==> src/rtl/serial_adder32.sv <==
// Multi-cycle 32-bit adder: adds CHUNK bits per clock through a registered carry,
// behind a start/done handshake (IDLE -> RUN for 32/CHUNK cycles -> DONE).
module serial_adder32 #(
  parameter int CHUNK = 1
) (
  input  logic        clk,
  input  logic        rst_n,
  input  logic        start,
  input  logic [31:0] a,
  input  logic [31:0] b,
  input  logic        cin,
  output logic        ready,
  output logic        busy,
  output logic        done,
  output logic [31:0] sum,
  output logic        cout,
  output logic        ovf
);

  localparam int N  = 32 / CHUNK;
  localparam int CW = (N > 1) ? $clog2(N) : 1;

  generate
    if (!(CHUNK == 1 || CHUNK == 2 || CHUNK == 4 || CHUNK == 8 ||
          CHUNK == 16 || CHUNK == 32)) begin : g_bad_chunk
      $error("serial_adder32: CHUNK must be 1, 2, 4, 8, 16 or 32");
    end
  endgenerate

  typedef enum logic [1:0] {IDLE, RUN, DONE} state_t;

  state_t          state_reg, state_next;
  logic [31:0]     a_reg, b_reg, sum_reg;
  logic            carry_reg, cout_reg, ovf_reg;
  logic [CW-1:0]   cnt_reg;

  logic [CHUNK:0]  chunk_sum;
  logic [31:0]     a_shift, b_shift, sum_shift;
  logic            carry_into_msb;
  logic            last_chunk;

  assign chunk_sum = {1'b0, a_reg[CHUNK-1:0]} + {1'b0, b_reg[CHUNK-1:0]}
                   + (CHUNK+1)'(carry_reg);
  // Carry into the chunk's top bit, recovered from its sum bit; on the final chunk this is bit 31.
  assign carry_into_msb = chunk_sum[CHUNK-1] ^ a_reg[CHUNK-1] ^ b_reg[CHUNK-1];
  assign last_chunk = (cnt_reg == CW'(N - 1));

  generate
    if (CHUNK == 32) begin : g_full
      assign a_shift   = '0;
      assign b_shift   = '0;
      assign sum_shift = chunk_sum[31:0];
    end else begin : g_part
      assign a_shift   = {{CHUNK{1'b0}}, a_reg[31:CHUNK]};
      assign b_shift   = {{CHUNK{1'b0}}, b_reg[31:CHUNK]};
      assign sum_shift = {chunk_sum[CHUNK-1:0], sum_reg[31:CHUNK]};
    end
  endgenerate

  always_comb begin
    state_next = state_reg;
    ready      = 1'b0;
    busy       = 1'b0;
    done       = 1'b0;
    case (state_reg)
      IDLE: begin
        ready = 1'b1;
        if (start) state_next = RUN;
      end
      RUN: begin
        busy = 1'b1;
        if (last_chunk) state_next = DONE;
      end
      DONE: begin
        ready      = 1'b1;
        done       = 1'b1;
        state_next = start ? RUN : IDLE;
      end
      default: state_next = IDLE;
    endcase
  end

  always_ff @(posedge clk or negedge rst_n) begin
    if (!rst_n) begin
      state_reg <= IDLE;
    end else begin
      state_reg <= state_next;
    end
  end

  always_ff @(posedge clk or negedge rst_n) begin
    if (!rst_n) begin
      a_reg     <= '0;
      b_reg     <= '0;
      sum_reg   <= '0;
      carry_reg <= 1'b0;
      cout_reg  <= 1'b0;
      ovf_reg   <= 1'b0;
      cnt_reg   <= '0;
    end else begin
      case (state_reg)
        IDLE, DONE: begin
          if (start) begin
            a_reg     <= a;
            b_reg     <= b;
            carry_reg <= cin;
            cnt_reg   <= '0;
          end
        end
        RUN: begin
          a_reg     <= a_shift;
          b_reg     <= b_shift;
          sum_reg   <= sum_shift;
          carry_reg <= chunk_sum[CHUNK];
          cnt_reg   <= cnt_reg + CW'(1);
          if (last_chunk) begin
            cout_reg <= chunk_sum[CHUNK];
            ovf_reg  <= chunk_sum[CHUNK] ^ carry_into_msb;
          end
        end
        default: ;
      endcase
    end
  end

  assign sum  = sum_reg;
  assign cout = cout_reg;
  assign ovf  = ovf_reg;

endmodule
==> config.mk <==
export PLATFORM = ihp-sg13g2
export DESIGN_NAME = serial_adder32
export DESIGN_NICKNAME = d
export VERILOG_FILES = /design/src/rtl/serial_adder32.sv
export SDC_FILE = /design/constraint.sdc
export NUM_CORES = 1
export LEC_CHECK = 0
export ABC_AREA = 1
export BUFFER_PORTS_ARGS = -buffer_cell sg13g2_buf_4
export CAP_MARGIN = 20
export CORE_MARGIN = 20
export CORE_UTILIZATION = 43
export DETAILED_ROUTE_END_ITERATION = 16
export GPL_TIMING_DRIVEN = 0
export PLACE_DENSITY = 0.66
export SYNTH_ARGS = -nofsm -noshare
export SYNTH_HDL_FRONTEND = slang
export SYNTH_SLANG_ARGS = --single-unit
==> constraint.sdc <==
create_clock -name clk -period 1.2 [get_ports clk]
set_input_delay 0 -clock clk [delete_from_list [all_inputs] [get_ports clk]]
set_output_delay 0 -clock clk [all_outputs]
set_load 0.01 [all_outputs]
==> ihp-sg13g2_excerpts/config.mk <==
# Excerpt of ihp-sg13g2/config.mk
# A value set with ?= is a default, which the design's own settings replace.
export DONT_USE_CELLS += \
sg13g2_lgcp_1 \
sg13g2_sighold \
sg13g2_slgcp_1 \
sg13g2_dfrbp_2
export IO_PLACER_V ?= Metal2
export IO_PLACER_H ?= Metal3
export MIN_ROUTING_LAYER    ?= Metal2
export MAX_ROUTING_LAYER    ?= Metal5
==> ihp-sg13g2_excerpts/tech.lef <==
# Excerpt of ihp-sg13g2/lef/sg13g2_tech.lef
LAYER Metal1
  TYPE ROUTING ;
  DIRECTION HORIZONTAL ;
  PITCH 0.42 ;
  WIDTH 0.16 ;
END Metal1
LAYER Metal2
  TYPE ROUTING ;
  DIRECTION VERTICAL ;
  PITCH 0.48 ;
  WIDTH 0.20 ;
END Metal2
LAYER Metal3
  TYPE ROUTING ;
  DIRECTION HORIZONTAL ;
  PITCH 0.42 ;
  WIDTH 0.20 ;
END Metal3
LAYER Metal4
  TYPE ROUTING ;
  DIRECTION VERTICAL ;
  PITCH 0.48 ;
  WIDTH 0.20 ;
END Metal4
LAYER Metal5
  TYPE ROUTING ;
  DIRECTION HORIZONTAL ;
  PITCH 0.42 ;
  WIDTH 0.20 ;
END Metal5
# Excerpt of ihp-sg13g2/lef/sg13g2_stdcell.lef
SITE CoreSite
  CLASS CORE ;
  SIZE 0.48 BY 3.78 ;
END CoreSite
==> ihp-sg13g2_excerpts/setRC.tcl <==
# Excerpt of ihp-sg13g2/setRC.tcl
# Resistance in kohm and capacitance in pF, per um of wire. Final timing uses extracted values instead.
set_layer_rc -layer Metal2 -resistance 2.53519E-03 -capacitance 1.69121E-04
set_layer_rc -layer Metal3 -resistance 1.54329E-03 -capacitance 1.82832E-04
set_layer_rc -layer Metal4 -resistance 6.31424E-04 -capacitance 1.66454E-04
set_layer_rc -layer Metal5 -resistance 6.84051E-04 -capacitance 8.57431E-05
set_wire_rc -signal -resistance 2.07259E-03 -capacitance 1.73072E-04
set_wire_rc -clock -resistance 2.48603E-03 -capacitance 1.44812E-04
==> ihp-sg13g2_excerpts/cells.lib <==
/* Excerpt of the cell library that the flow read, with its values unchanged. It holds, for a
   selection of cell families, the type with the most instances after synthesis of run 1. It also
   covers part of the worst setup path after layout of run 1. Delay tables are given for some arcs
   of that path, cut to the rows and columns near its slews and loads. Further tables are examples,
   with their first few index points only. Everything else is left out. */
/* ihp-sg13g2/lib/sg13g2_stdcell_typ_1p20V_25C.lib */
library (sg13g2_stdcell_typ_1p20V_25C) {
  delay_model : table_lookup;
  capacitive_load_unit (1,pf);
  leakage_power_unit : "1pW";
  time_unit : "1ns";
  voltage_unit : "1V";
  nom_temperature : 25;
  nom_voltage : 1.2;
  operating_conditions (sg13g2_stdcell_typ_1p20V_25C) {
    process : 1;
    temperature : 25;
    voltage : 1.2;
  }
  power_lut_template (POWER_7x7ds1) {
    variable_1 : input_transition_time;
    variable_2 : total_output_net_capacitance;
  }
  lu_table_template (TIMING_DELAY_7x7ds1) {
    variable_1 : input_net_transition;
    variable_2 : total_output_net_capacitance;
  }
  power_lut_template (passive_POWER_7x1ds1) {
    variable_1 : input_transition_time;
  }
  cell (sg13g2_buf_8) {
    area : 23.5872;
    pin (X) {
      direction : "output";
      function : "A";
      max_capacitance : 2.4;
      timing () {
        related_pin : "A";
        timing_sense : positive_unate;
        timing_type : combinational;
        cell_fall (TIMING_DELAY_7x7ds1) {
          index_1 ("0.0186, 0.0966, 0.174");
          index_2 ("0.001, 0.1872, 0.312");
          values ( \
            "0.0630408, 0.128584, 0.164302", \
            "0.100198, 0.166951, 0.202729", \
            "0.124937, 0.193854, 0.229647" \
          );
        }
      }
    }
    pin (A) {
      direction : "input";
      capacitance : 0.00856578;
      rise_capacitance : 0.00870885;
      fall_capacitance : 0.00842272;
    }
  }
  cell (sg13g2_dfrbpq_1) {
    area : 48.9888;
    cell_leakage_power : 510.516;
    pin (Q) {
      direction : "output";
      function : "IQ";
      max_capacitance : 0.3;
      timing () {
        related_pin : "CLK";
        timing_sense : non_unate;
        timing_type : rising_edge;
        cell_rise (TIMING_DELAY_7x7ds1) {
          index_1 ("0.0186, 0.0966");
          index_2 ("0.001, 0.0234");
          values ( \
            "0.156312, 0.221556", \
            "0.193883, 0.259702" \
          );
        }
      }
    }
    pin (CLK) {
      direction : "input";
      capacitance : 0.00276968;
      rise_capacitance : 0.00296935;
      fall_capacitance : 0.00253673;
      internal_power () {
        rise_power (passive_POWER_7x1ds1) {
          index_1 ("0.0186, 0.0966");
          values ( \
            "0.0110468, 0.0106605" \
          );
        }
      }
    }
    pin (D) {
      direction : "input";
      capacitance : 0.00141962;
      rise_capacitance : 0.00140953;
      fall_capacitance : 0.00142972;
    }
    pin (RESET_B) {
      direction : "input";
      capacitance : 0.00508666;
      rise_capacitance : 0.00509659;
      fall_capacitance : 0.00507838;
    }
    ff (IQ,IQN) {
      clear : "RESET_B'";
      clocked_on : "CLK";
      next_state : "D";
    }
  }
  cell (sg13g2_inv_1) {
    area : 5.4432;
    cell_leakage_power : 63.0032;
    pin (Y) {
      direction : "output";
      function : "!(A)";
      max_capacitance : 0.3;
    }
    pin (A) {
      direction : "input";
      capacitance : 0.00286745;
      rise_capacitance : 0.0029192;
      fall_capacitance : 0.00281571;
    }
  }
  cell (sg13g2_inv_2) {
    area : 7.2576;
    pin (Y) {
      direction : "output";
      function : "!(A)";
      max_capacitance : 0.6;
      timing () {
        related_pin : "A";
        timing_sense : negative_unate;
        timing_type : combinational;
        cell_fall (TIMING_DELAY_7x7ds1) {
          index_1 ("0.0186, 0.0966");
          index_2 ("0.001, 0.0468");
          values ( \
            "0.0173028, 0.0716669", \
            "0.0342181, 0.117249" \
          );
        }
      }
    }
    pin (A) {
      direction : "input";
      capacitance : 0.00567488;
      rise_capacitance : 0.0057764;
      fall_capacitance : 0.00557335;
    }
  }
  cell (sg13g2_nand2_1) {
    area : 7.2576;
    cell_leakage_power : 81.2456;
    pin (Y) {
      direction : "output";
      function : "!(A*B)";
      max_capacitance : 0.3;
    }
    pin (A) {
      direction : "input";
      capacitance : 0.00288593;
      rise_capacitance : 0.00292764;
      fall_capacitance : 0.00284422;
    }
    pin (B) {
      direction : "input";
      capacitance : 0.00297812;
      rise_capacitance : 0.00309603;
      fall_capacitance : 0.0028602;
    }
  }
  cell (sg13g2_nand2_2) {
    area : 10.8864;
    pin (Y) {
      direction : "output";
      function : "!(A*B)";
      max_capacitance : 0.6;
      timing () {
        related_pin : "B";
        timing_sense : negative_unate;
        timing_type : combinational;
        cell_rise (TIMING_DELAY_7x7ds1) {
          index_1 ("0.0186, 0.0966");
          index_2 ("0.001, 0.0468");
          values ( \
            "0.0246127, 0.0903247", \
            "0.0487727, 0.133504" \
          );
        }
      }
    }
    pin (A) {
      direction : "input";
      capacitance : 0.00559162;
      rise_capacitance : 0.00568422;
      fall_capacitance : 0.00549903;
    }
    pin (B) {
      direction : "input";
      capacitance : 0.00571313;
      rise_capacitance : 0.00595231;
      fall_capacitance : 0.00547395;
    }
  }
  cell (sg13g2_nor2_1) {
    area : 7.2576;
    cell_leakage_power : 82.9235;
    pin (Y) {
      direction : "output";
      function : "!(A+B)";
      max_capacitance : 0.3;
      internal_power () {
        related_pin : "B";
        rise_power (POWER_7x7ds1) {
          index_1 ("0.0186, 0.0966, 0.174");
          index_2 ("0.001, 0.0234");
          values ( \
            "0.00214703, 0.00254861", \
            "0.00206685, 0.00230515", \
            "0.00221496, 0.00228389" \
          );
        }
      }
    }
    pin (A) {
      direction : "input";
      capacitance : 0.00304068;
      rise_capacitance : 0.00301218;
      fall_capacitance : 0.00306918;
    }
    pin (B) {
      direction : "input";
      capacitance : 0.00291906;
      rise_capacitance : 0.00299277;
      fall_capacitance : 0.00284534;
    }
  }
}
# == Use of the excerpt's cells after synthesis of run 1 ==
# synth_cells_by_type
cell_type,count,total_area_um2
nor2_1,109,791.1
dfrbpq_1,106,5192.8
nand2_1,33,239.5
inv_1,27,147.0
buf_8,6,141.5
inv_2,2,14.5
nand2_2,1,10.9
other types (12),246,2476.6
all cells,530,9013.9

# == Cell delays on the worst setup path of the routed design of run 1 ==
# Loads are pin plus wire capacitance. Wire resistance can move a delay away from a plain table lookup.
# layout_launch
path_kind,register to register
launch_clk_at_ns,0.2944
# layout_arcs
cell_type,pins,edges,wire_delay_in_ns,input_slew_ns,fanout,load_pF,cell_delay_ns,t_out_ns
dfrbpq_1,CLK->Q,rise->rise,0.0000,0.0290,1,0.0065,0.1774,0.4718
inv_2,A->Y,rise->fall,0.0001,0.0370,2,0.0098,0.0331,0.5049
nand2_2,B->Y,fall->rise,0.0000,0.0234,2,0.0225,0.0573,0.5623
buf_16,A->X,rise->rise,0.0003,0.0574,5,0.0488,0.0839,0.6465
inv_8,A->Y,rise->fall,0.0017,0.0272,2,0.0230,0.0246,0.6728
buf_16,A->X,fall->fall,0.0003,0.0161,8,0.0585,0.0719,0.7450
nor2_2,A->Y,fall->rise,0.0009,0.0261,2,0.0163,0.0877,0.8336
inv_4,A->Y,rise->fall,0.0001,0.0867,3,0.0189,0.0458,0.8795
buf_8,A->X,fall->fall,0.0001,0.0308,2,0.0214,0.0760,0.9556
buf_16,A->X,fall->fall,0.0003,0.0236,7,0.0853,0.0793,1.0352
buf_16,A->X,fall->fall,0.0037,0.0316,3,0.0345,0.0752,1.1141
buf_16,A->X,fall->fall,0.0004,0.0226,8,0.0608,0.0754,1.1900
nor2_2,A->Y,fall->rise,0.0008,0.0267,1,0.0168,0.0893,1.2801
nor3_2,C->Y,rise->fall,0.0004,0.0874,1,0.0072,0.0510,1.3315
# layout_path_end
arrival_ns,1.3316
required_time_ns,1.3742
setup_slack_ns,0.0426

==> flow_summary.toml, run 1 <==
[power]
power_mw = 15.2
power_frac_seq_pct = 49.4
ir_drop_mv = 16.7
power_frac_clock_pct = 20.0
comb_power_share_pct = 30.6
p_int_mw = 11.3
p_per_area_nw_per_um2 = 1140
p_leak_nw = 568
sw_frac_of_total_pct = 25.8
power_switching_mw = 3.91

[synth]
avgSynthCellArea_sq_um = 17.0
syn_inst = 530
synth_fp_nets = 598
netlist_area_sq_um = 9010
synth-seq-cells = 106
yosysWarnings = 1
yosys.cell_types.count = 19
ys_seq_area_share_pct = 57.6

[place]
io_buffers = 104
globalplace.congestion = 0.511
dpl_cell_area_sq_um = 10900
hpwl_microns = 15100

[sta]
post-route-period-util_pct = 96.4
slew_headroom_pct = 89.8
final_max_slew_viol_count = 0
holdWs_ns = 0.00161
rsz0062_at_grt = "yes"
final-setup-viol-count = 0
clock_skew_ns = 0.00409
hold_viol = 0
drv_fanout = 1
fin_crit_ns = 1.16
tns_ns = 0
worst_slew_pin_slew_ns = 0.257
fmax_mhz = 864

[floorplanning]
ios = 105
rows = 37
die_area_sq_um = 34100
initial_core_util_pct = 44.6
die_h_microns = 185
fp.dieW_microns = 185
tapCellCount = 0
coreArea_sq_um = 20200

[drt]
first_iter_violations = 179
wl_microns = 20600
detail-route-antenna-nets = 0
drc = 0
wire_per_inst_microns = 26.2
drt_pass1_iterations = 4
via_per_inst = 5.60
num_vias = 4403

[worst_hold_path]
worstHoldPathType = "in2reg"

[clocking]
clk_latency_ns = 0.30
cts-buffers-inserted = 17
clk_pin_slew_ns = 0.03
cts.htree.levels = 4
clockBufferDepth = 2
cts.sinks = 106
cts_tree = "built"
clockRootBuffer = "buf_8"

[grt]
antenna_found_initial = 0
overflow = 0
grt_pass1_wl_microns = 31500
grt_max_degree = 17
grt_pass1_vias = 4638
grt_usage_pct = 8.16

[setup_path]
critPathArrivalTime_ns = 1.33
endpoint_kind = "register"
worst_setup_path_start_kind = "register"
crit_type = "reg2reg"
required_ns = 1.37
crit_fanout = 8

[final_layout]
area_growth_pct = 47.6
fin_nets = 850
design_area_sq_um = 13300
n_antenna_cell = 0
layout-drive-gt1-share_pct = 30.3

[run_status]
outcome = "finished with violations"
violations = "fanout limit"

[run]
timing.max_cap.violations = 0
## synth_stat cells, drive strengths merged
cell	number	area (sq um)
nor2	146	1190
nor3	126	1350
dfrbpq	106	5190
buf	35	365
nand2	34	250
inv	31	183
o21ai	23	209
a21oi	21	191
nand3	6	54.4
a22oi	1	10.8
mux2	1	18.1
## worst max-delay path, cell delays in order (launching register included)
cell and delay [ns]:
dfrbpq_1 0.18, inv_2 0.03, nand2_2 0.06, buf_16 0.08, inv_8 0.02, buf_16 0.07
nor2_2 0.09, inv_4 0.05, buf_8 0.08, buf_16 0.08, buf_16 0.08, buf_16 0.08
nor2_2 0.09, nor3_2 0.05
## worst paths after layout
kind                               from        end  slack (ns)  depth (start not counted)
min in group asynchronous         rst_n   b_reg[8]        0.07                          2
max in group asynchronous         rst_n     sum[3]        0.55                          4
max                        state_reg[1]  b_reg[19]        0.04                         13
min reg2reg                    b_reg[2]   b_reg[2]        0.30                          2
max reg2reg                state_reg[1]  b_reg[19]        0.04                         13
min                               start  b_reg[31]       0.002                          5
## layer usage
metal   vias up  part of all wire (%)  wire [microns]  GRT usage, %
Metal1     2339                     -               -             -
Metal4        0                   2.1             434             0
Metal3       71                    44            9040          12.6
Metal5        -                     0               0             0
Metal2     1993                    54           11100          21.0
## layout by cell type, fill, tap and decap left out, drive strengths merged
cell type    count
buf            220
o21ai           23
dlygate4sd3     65
nand2           34
mux2             1
dfrbpq         106
nor2           146
nand3            6
a21oi           21
a22oi            1
nor3           126
inv             37
## logic make-up after synthesis
group / share of synthesized area [%]
compound gates: 4.55
mux: 0.201
flops: 57.6
buf+inv: 6.08
simple gates: 31.6
## metrics by stage
stage,util [%],std cells,worst slack (ns)
after floorplan,-,530,0.328
after global placement,52.1,634,0.134
after detailed placement,54.0,688,-0.945
after CTS,64.5,777,0.0328
after global routing,65.8,786,-0.0419
final,65.8,786,0.0426
## cell type report
| class | count | area, sq um |
|---|---|---|
| Inverter | 31 | 191 |
| Fill cell | 920 | 6910 |
| Sequential cell | 106 | 5190 |
| Clock buffer | 17 | 749 |
| Buffer | 34 | 386 |
| Clock inverter | 6 | 32.7 |
| Multi-Input combinational cell | 358 | 3360 |
| Timing Repair Buffer | 234 | 3380 |
## what timing repair did
item,4_1_cts,5_1_grt
pin swaps,3,6
endpoints found under the setup margin,104,59
endpoints found under the hold margin,65,0
hold buffers,65,0
setup buffers,2,9
gates resized for setup,50,20
## power by group through the flow
stage	logic (mW)	clock network, mW	registers [mW]
global placement	3.61	0	7.50
global route	5.07	3.21	7.63
detailed placement	3.94	0	7.53
floorplan	2.14	0	7.47
finish	4.64	3.03	7.50
CTS	4.40	3.09	7.51
(Power assumes the default switching activity.)
==> run 2, diff against run 1 <==
--- a/config.mk
+++ b/config.mk
@@ -9,10 +9,9 @@
 export BUFFER_PORTS_ARGS = -buffer_cell sg13g2_buf_4
 export CAP_MARGIN = 20
 export CORE_MARGIN = 20
-export CORE_UTILIZATION = 43
+export CORE_UTILIZATION = 30
 export DETAILED_ROUTE_END_ITERATION = 16
 export GPL_TIMING_DRIVEN = 0
-export PLACE_DENSITY = 0.66
 export SYNTH_ARGS = -nofsm -noshare
 export SYNTH_HDL_FRONTEND = slang
 export SYNTH_SLANG_ARGS = --single-unit
==> run 2 against run 1 <==
  * Combinational power increased by 3%
  * Sequential power about the same
  * Sequential share of layout area decreased by 0.55 points
  * The flow still finishes with violations (fanout limit)
==> flow_summary.toml, run 2 (same netlist as run 1, synthesis figures left out) <==
[power]
ir_drop_mv = 8.93
power_frac_seq_pct = 48.8
power_switching_mw = 3.95
p_leak_nw = 1120
comb_power_share_pct = 31.3
power_frac_clock_pct = 20.0
p_per_area_nw_per_um2 = 1140
p_int_mw = 11.4
sw_frac_of_total_pct = 25.8

[setup_path]
required_ns = 1.38
slowest_stage = "dfrbpq_2"
endpoint_kind = "register"
worst_setup_path_start_kind = "register"
crit_family = "buffers and inverters"
crit_fanout = 8
crit_path_cell_trace = "nand2_2, buf_16, inv_8, buf_16, nor2_2, inv_4, buf_8, buf_16, buf_16, buf_16, nor2_2, nor3_2"
crit_type = "reg2reg"
cpMostUsedCell = "buf_16"
critPathArrivalTime_ns = 1.32
crit_path_max_incr_delay_ns = 0.20
crit_buf_inv = 8

[sta]
slew_headroom_pct = 90.0
hold_viol = 0
worst_slew_pin_slew_ns = 0.251
fin_crit_ns = 1.14
final-setup-viol-count = 0
fmax_mhz = 879
post-route-period-util_pct = 94.8
final_max_slew_viol_count = 0
clock_skew_ns = 0.00551
drv_fanout = 1
rsz0062_at_grt = "yes"

[place]
globalplace.congestion = 0.518
io_buffers = 104
dp.cells = 688
hpwl_microns = 16000

[clocking]
clockBufferDepth = 2
clockRootBuffer = "buf_8"
clk_pin_slew_ns = 0.03
clk_latency_ns = 0.30
cts-buffers-inserted = 17
cts.htree.levels = 4
cts_tree = "built"
cts.sinks = 106

[final_layout]
fin_nets = 850
area_growth_pct = 49.7
final_cell_mix = "buf_4, nor2_1, dfrbpq_1"
n_antenna_cell = 0
layout.cells.non_filler = 786
final_common_cell = "buf_4"
utilization_pct = 45.9
layout-drive-gt1-share_pct = 33.0

[run]
timing.max_cap.violations = 0

[floorplanning]
fp.dieW_microns = 213
coreArea_sq_um = 29400
initial_core_util_pct = 30.7
die_h_microns = 213
ios = 105
rows = 45
die_area_sq_um = 45500
tapCellCount = 0

[drt]
via_per_inst = 5.50
wl_microns = 21700
num_vias = 4325
wire_per_inst_microns = 27.6
first_iter_violations = 231
drc = 0
detail-route-antenna-nets = 0
drt_pass1_iterations = 4

[grt]
grt_usage_pct = 6.47
grt_pass1_wl_microns = 32500
grt_pass1_vias = 4689
antenna_found_initial = 0
overflow = 0
grt_max_degree = 17

[run_status]
outcome = "finished with violations"
violations = "fanout limit"

[worst_hold_path]
worstHoldPathType = "in2reg"
-- run 2: changes by cell type in the layout (fill, tap and decap cells not counted) --
| cell | delta |
|---|---|
| nor3_1 | -14 |
| nor3_2 | +14 |
| buf_1 | -8 |
| buf_4 | +6 |
| buf_16 | +2 |
| buf_2 | +2 |
| buf_8 | -2 |
| nor2_1 | +1 |
| nor2_2 | -1 |
-- run 2: layout make-up --
class / count / area (sq um)
Buffer: 34 / 434
Clock buffer: 17 / 749
Clock inverter: 6 / 32.7
Fill cell: 1679 / 15900
Inverter: 31 / 191
Multi-Input combinational cell: 358 / 3460
Sequential cell: 106 / 5190
Timing Repair Buffer: 234 / 3430
-- run 2: routing by layer --
layer	vias up	wire, microns	GRT usage (%)
Metal1	2342	-	-
Metal2	1954	11900	16.2
Metal3	29	9600	10.3
Metal4	0	191	0
Metal5	-	0	0
-- run 2: power by group through the flow --
stage	Sequential [mW]	Clock, mW	Combinational (mW)
6_report	7.47	3.06	4.79
5_1_grt	7.59	3.27	5.27
2_1_floorplan	7.47	0	2.14
4_1_cts	7.47	3.13	4.46
3_5_place_dp	7.51	0	4.01
3_3_place_gp	7.48	0	3.70
-- run 2: worst reg2reg max path: stages (launching register included) --
cell	delay, ns
dfrbpq_2	0.20
nand2_2	0.07
buf_16	0.09
inv_8	0.03
buf_16	0.07
nor2_2	0.09
inv_4	0.05
buf_8	0.08
buf_16	0.08
buf_16	0.08
buf_16	0.07
nor2_2	0.07
nor3_2	0.04
-- run 2: worst paths after layout --
check | from | to | slack, ns | depth (start not counted)
hold reg to reg | cout | cout | 0.29 | 2
max in group asynchronous | rst_n | a_reg[14] | 0.48 | 5
min in group asynchronous | rst_n | sum[8] | 0.06 | 2
hold / removal | start | b_reg[31] | 0.01 | 5
setup / recovery | state_reg[0] | a_reg[14] | 0.06 | 12
setup reg to reg | state_reg[0] | a_reg[14] | 0.06 | 12
-- run 2: through the flow --
step	setup TNS [ns]	worst slack, ns	hold slack, ns	area, sq um	power (mW)
2_1_floorplan	0	0.328	0.0970	9010	9.61
3_3_place_gp	0	0.0683	0.180	10500	11.2
3_5_place_dp	-56.24	-0.947	0.182	10900	11.5
4_1_cts	0	0.00414	0.00330	13000	15.1
5_1_grt	-0.235	-0.0361	0.0505	13500	16.1
6_report	0	0.0629	0.0110	13500	15.3
-- run 2: timing repair --
item | CTS | global route
setup endpoints to repair | 105 | 77
hold endpoints to repair | 65 | 0
hold buffers | 65 | 0
resized for setup | 48 | 49
setup buffers | 6 | 8
pin swaps | 2 | 7
gates cloned | 0 | 0
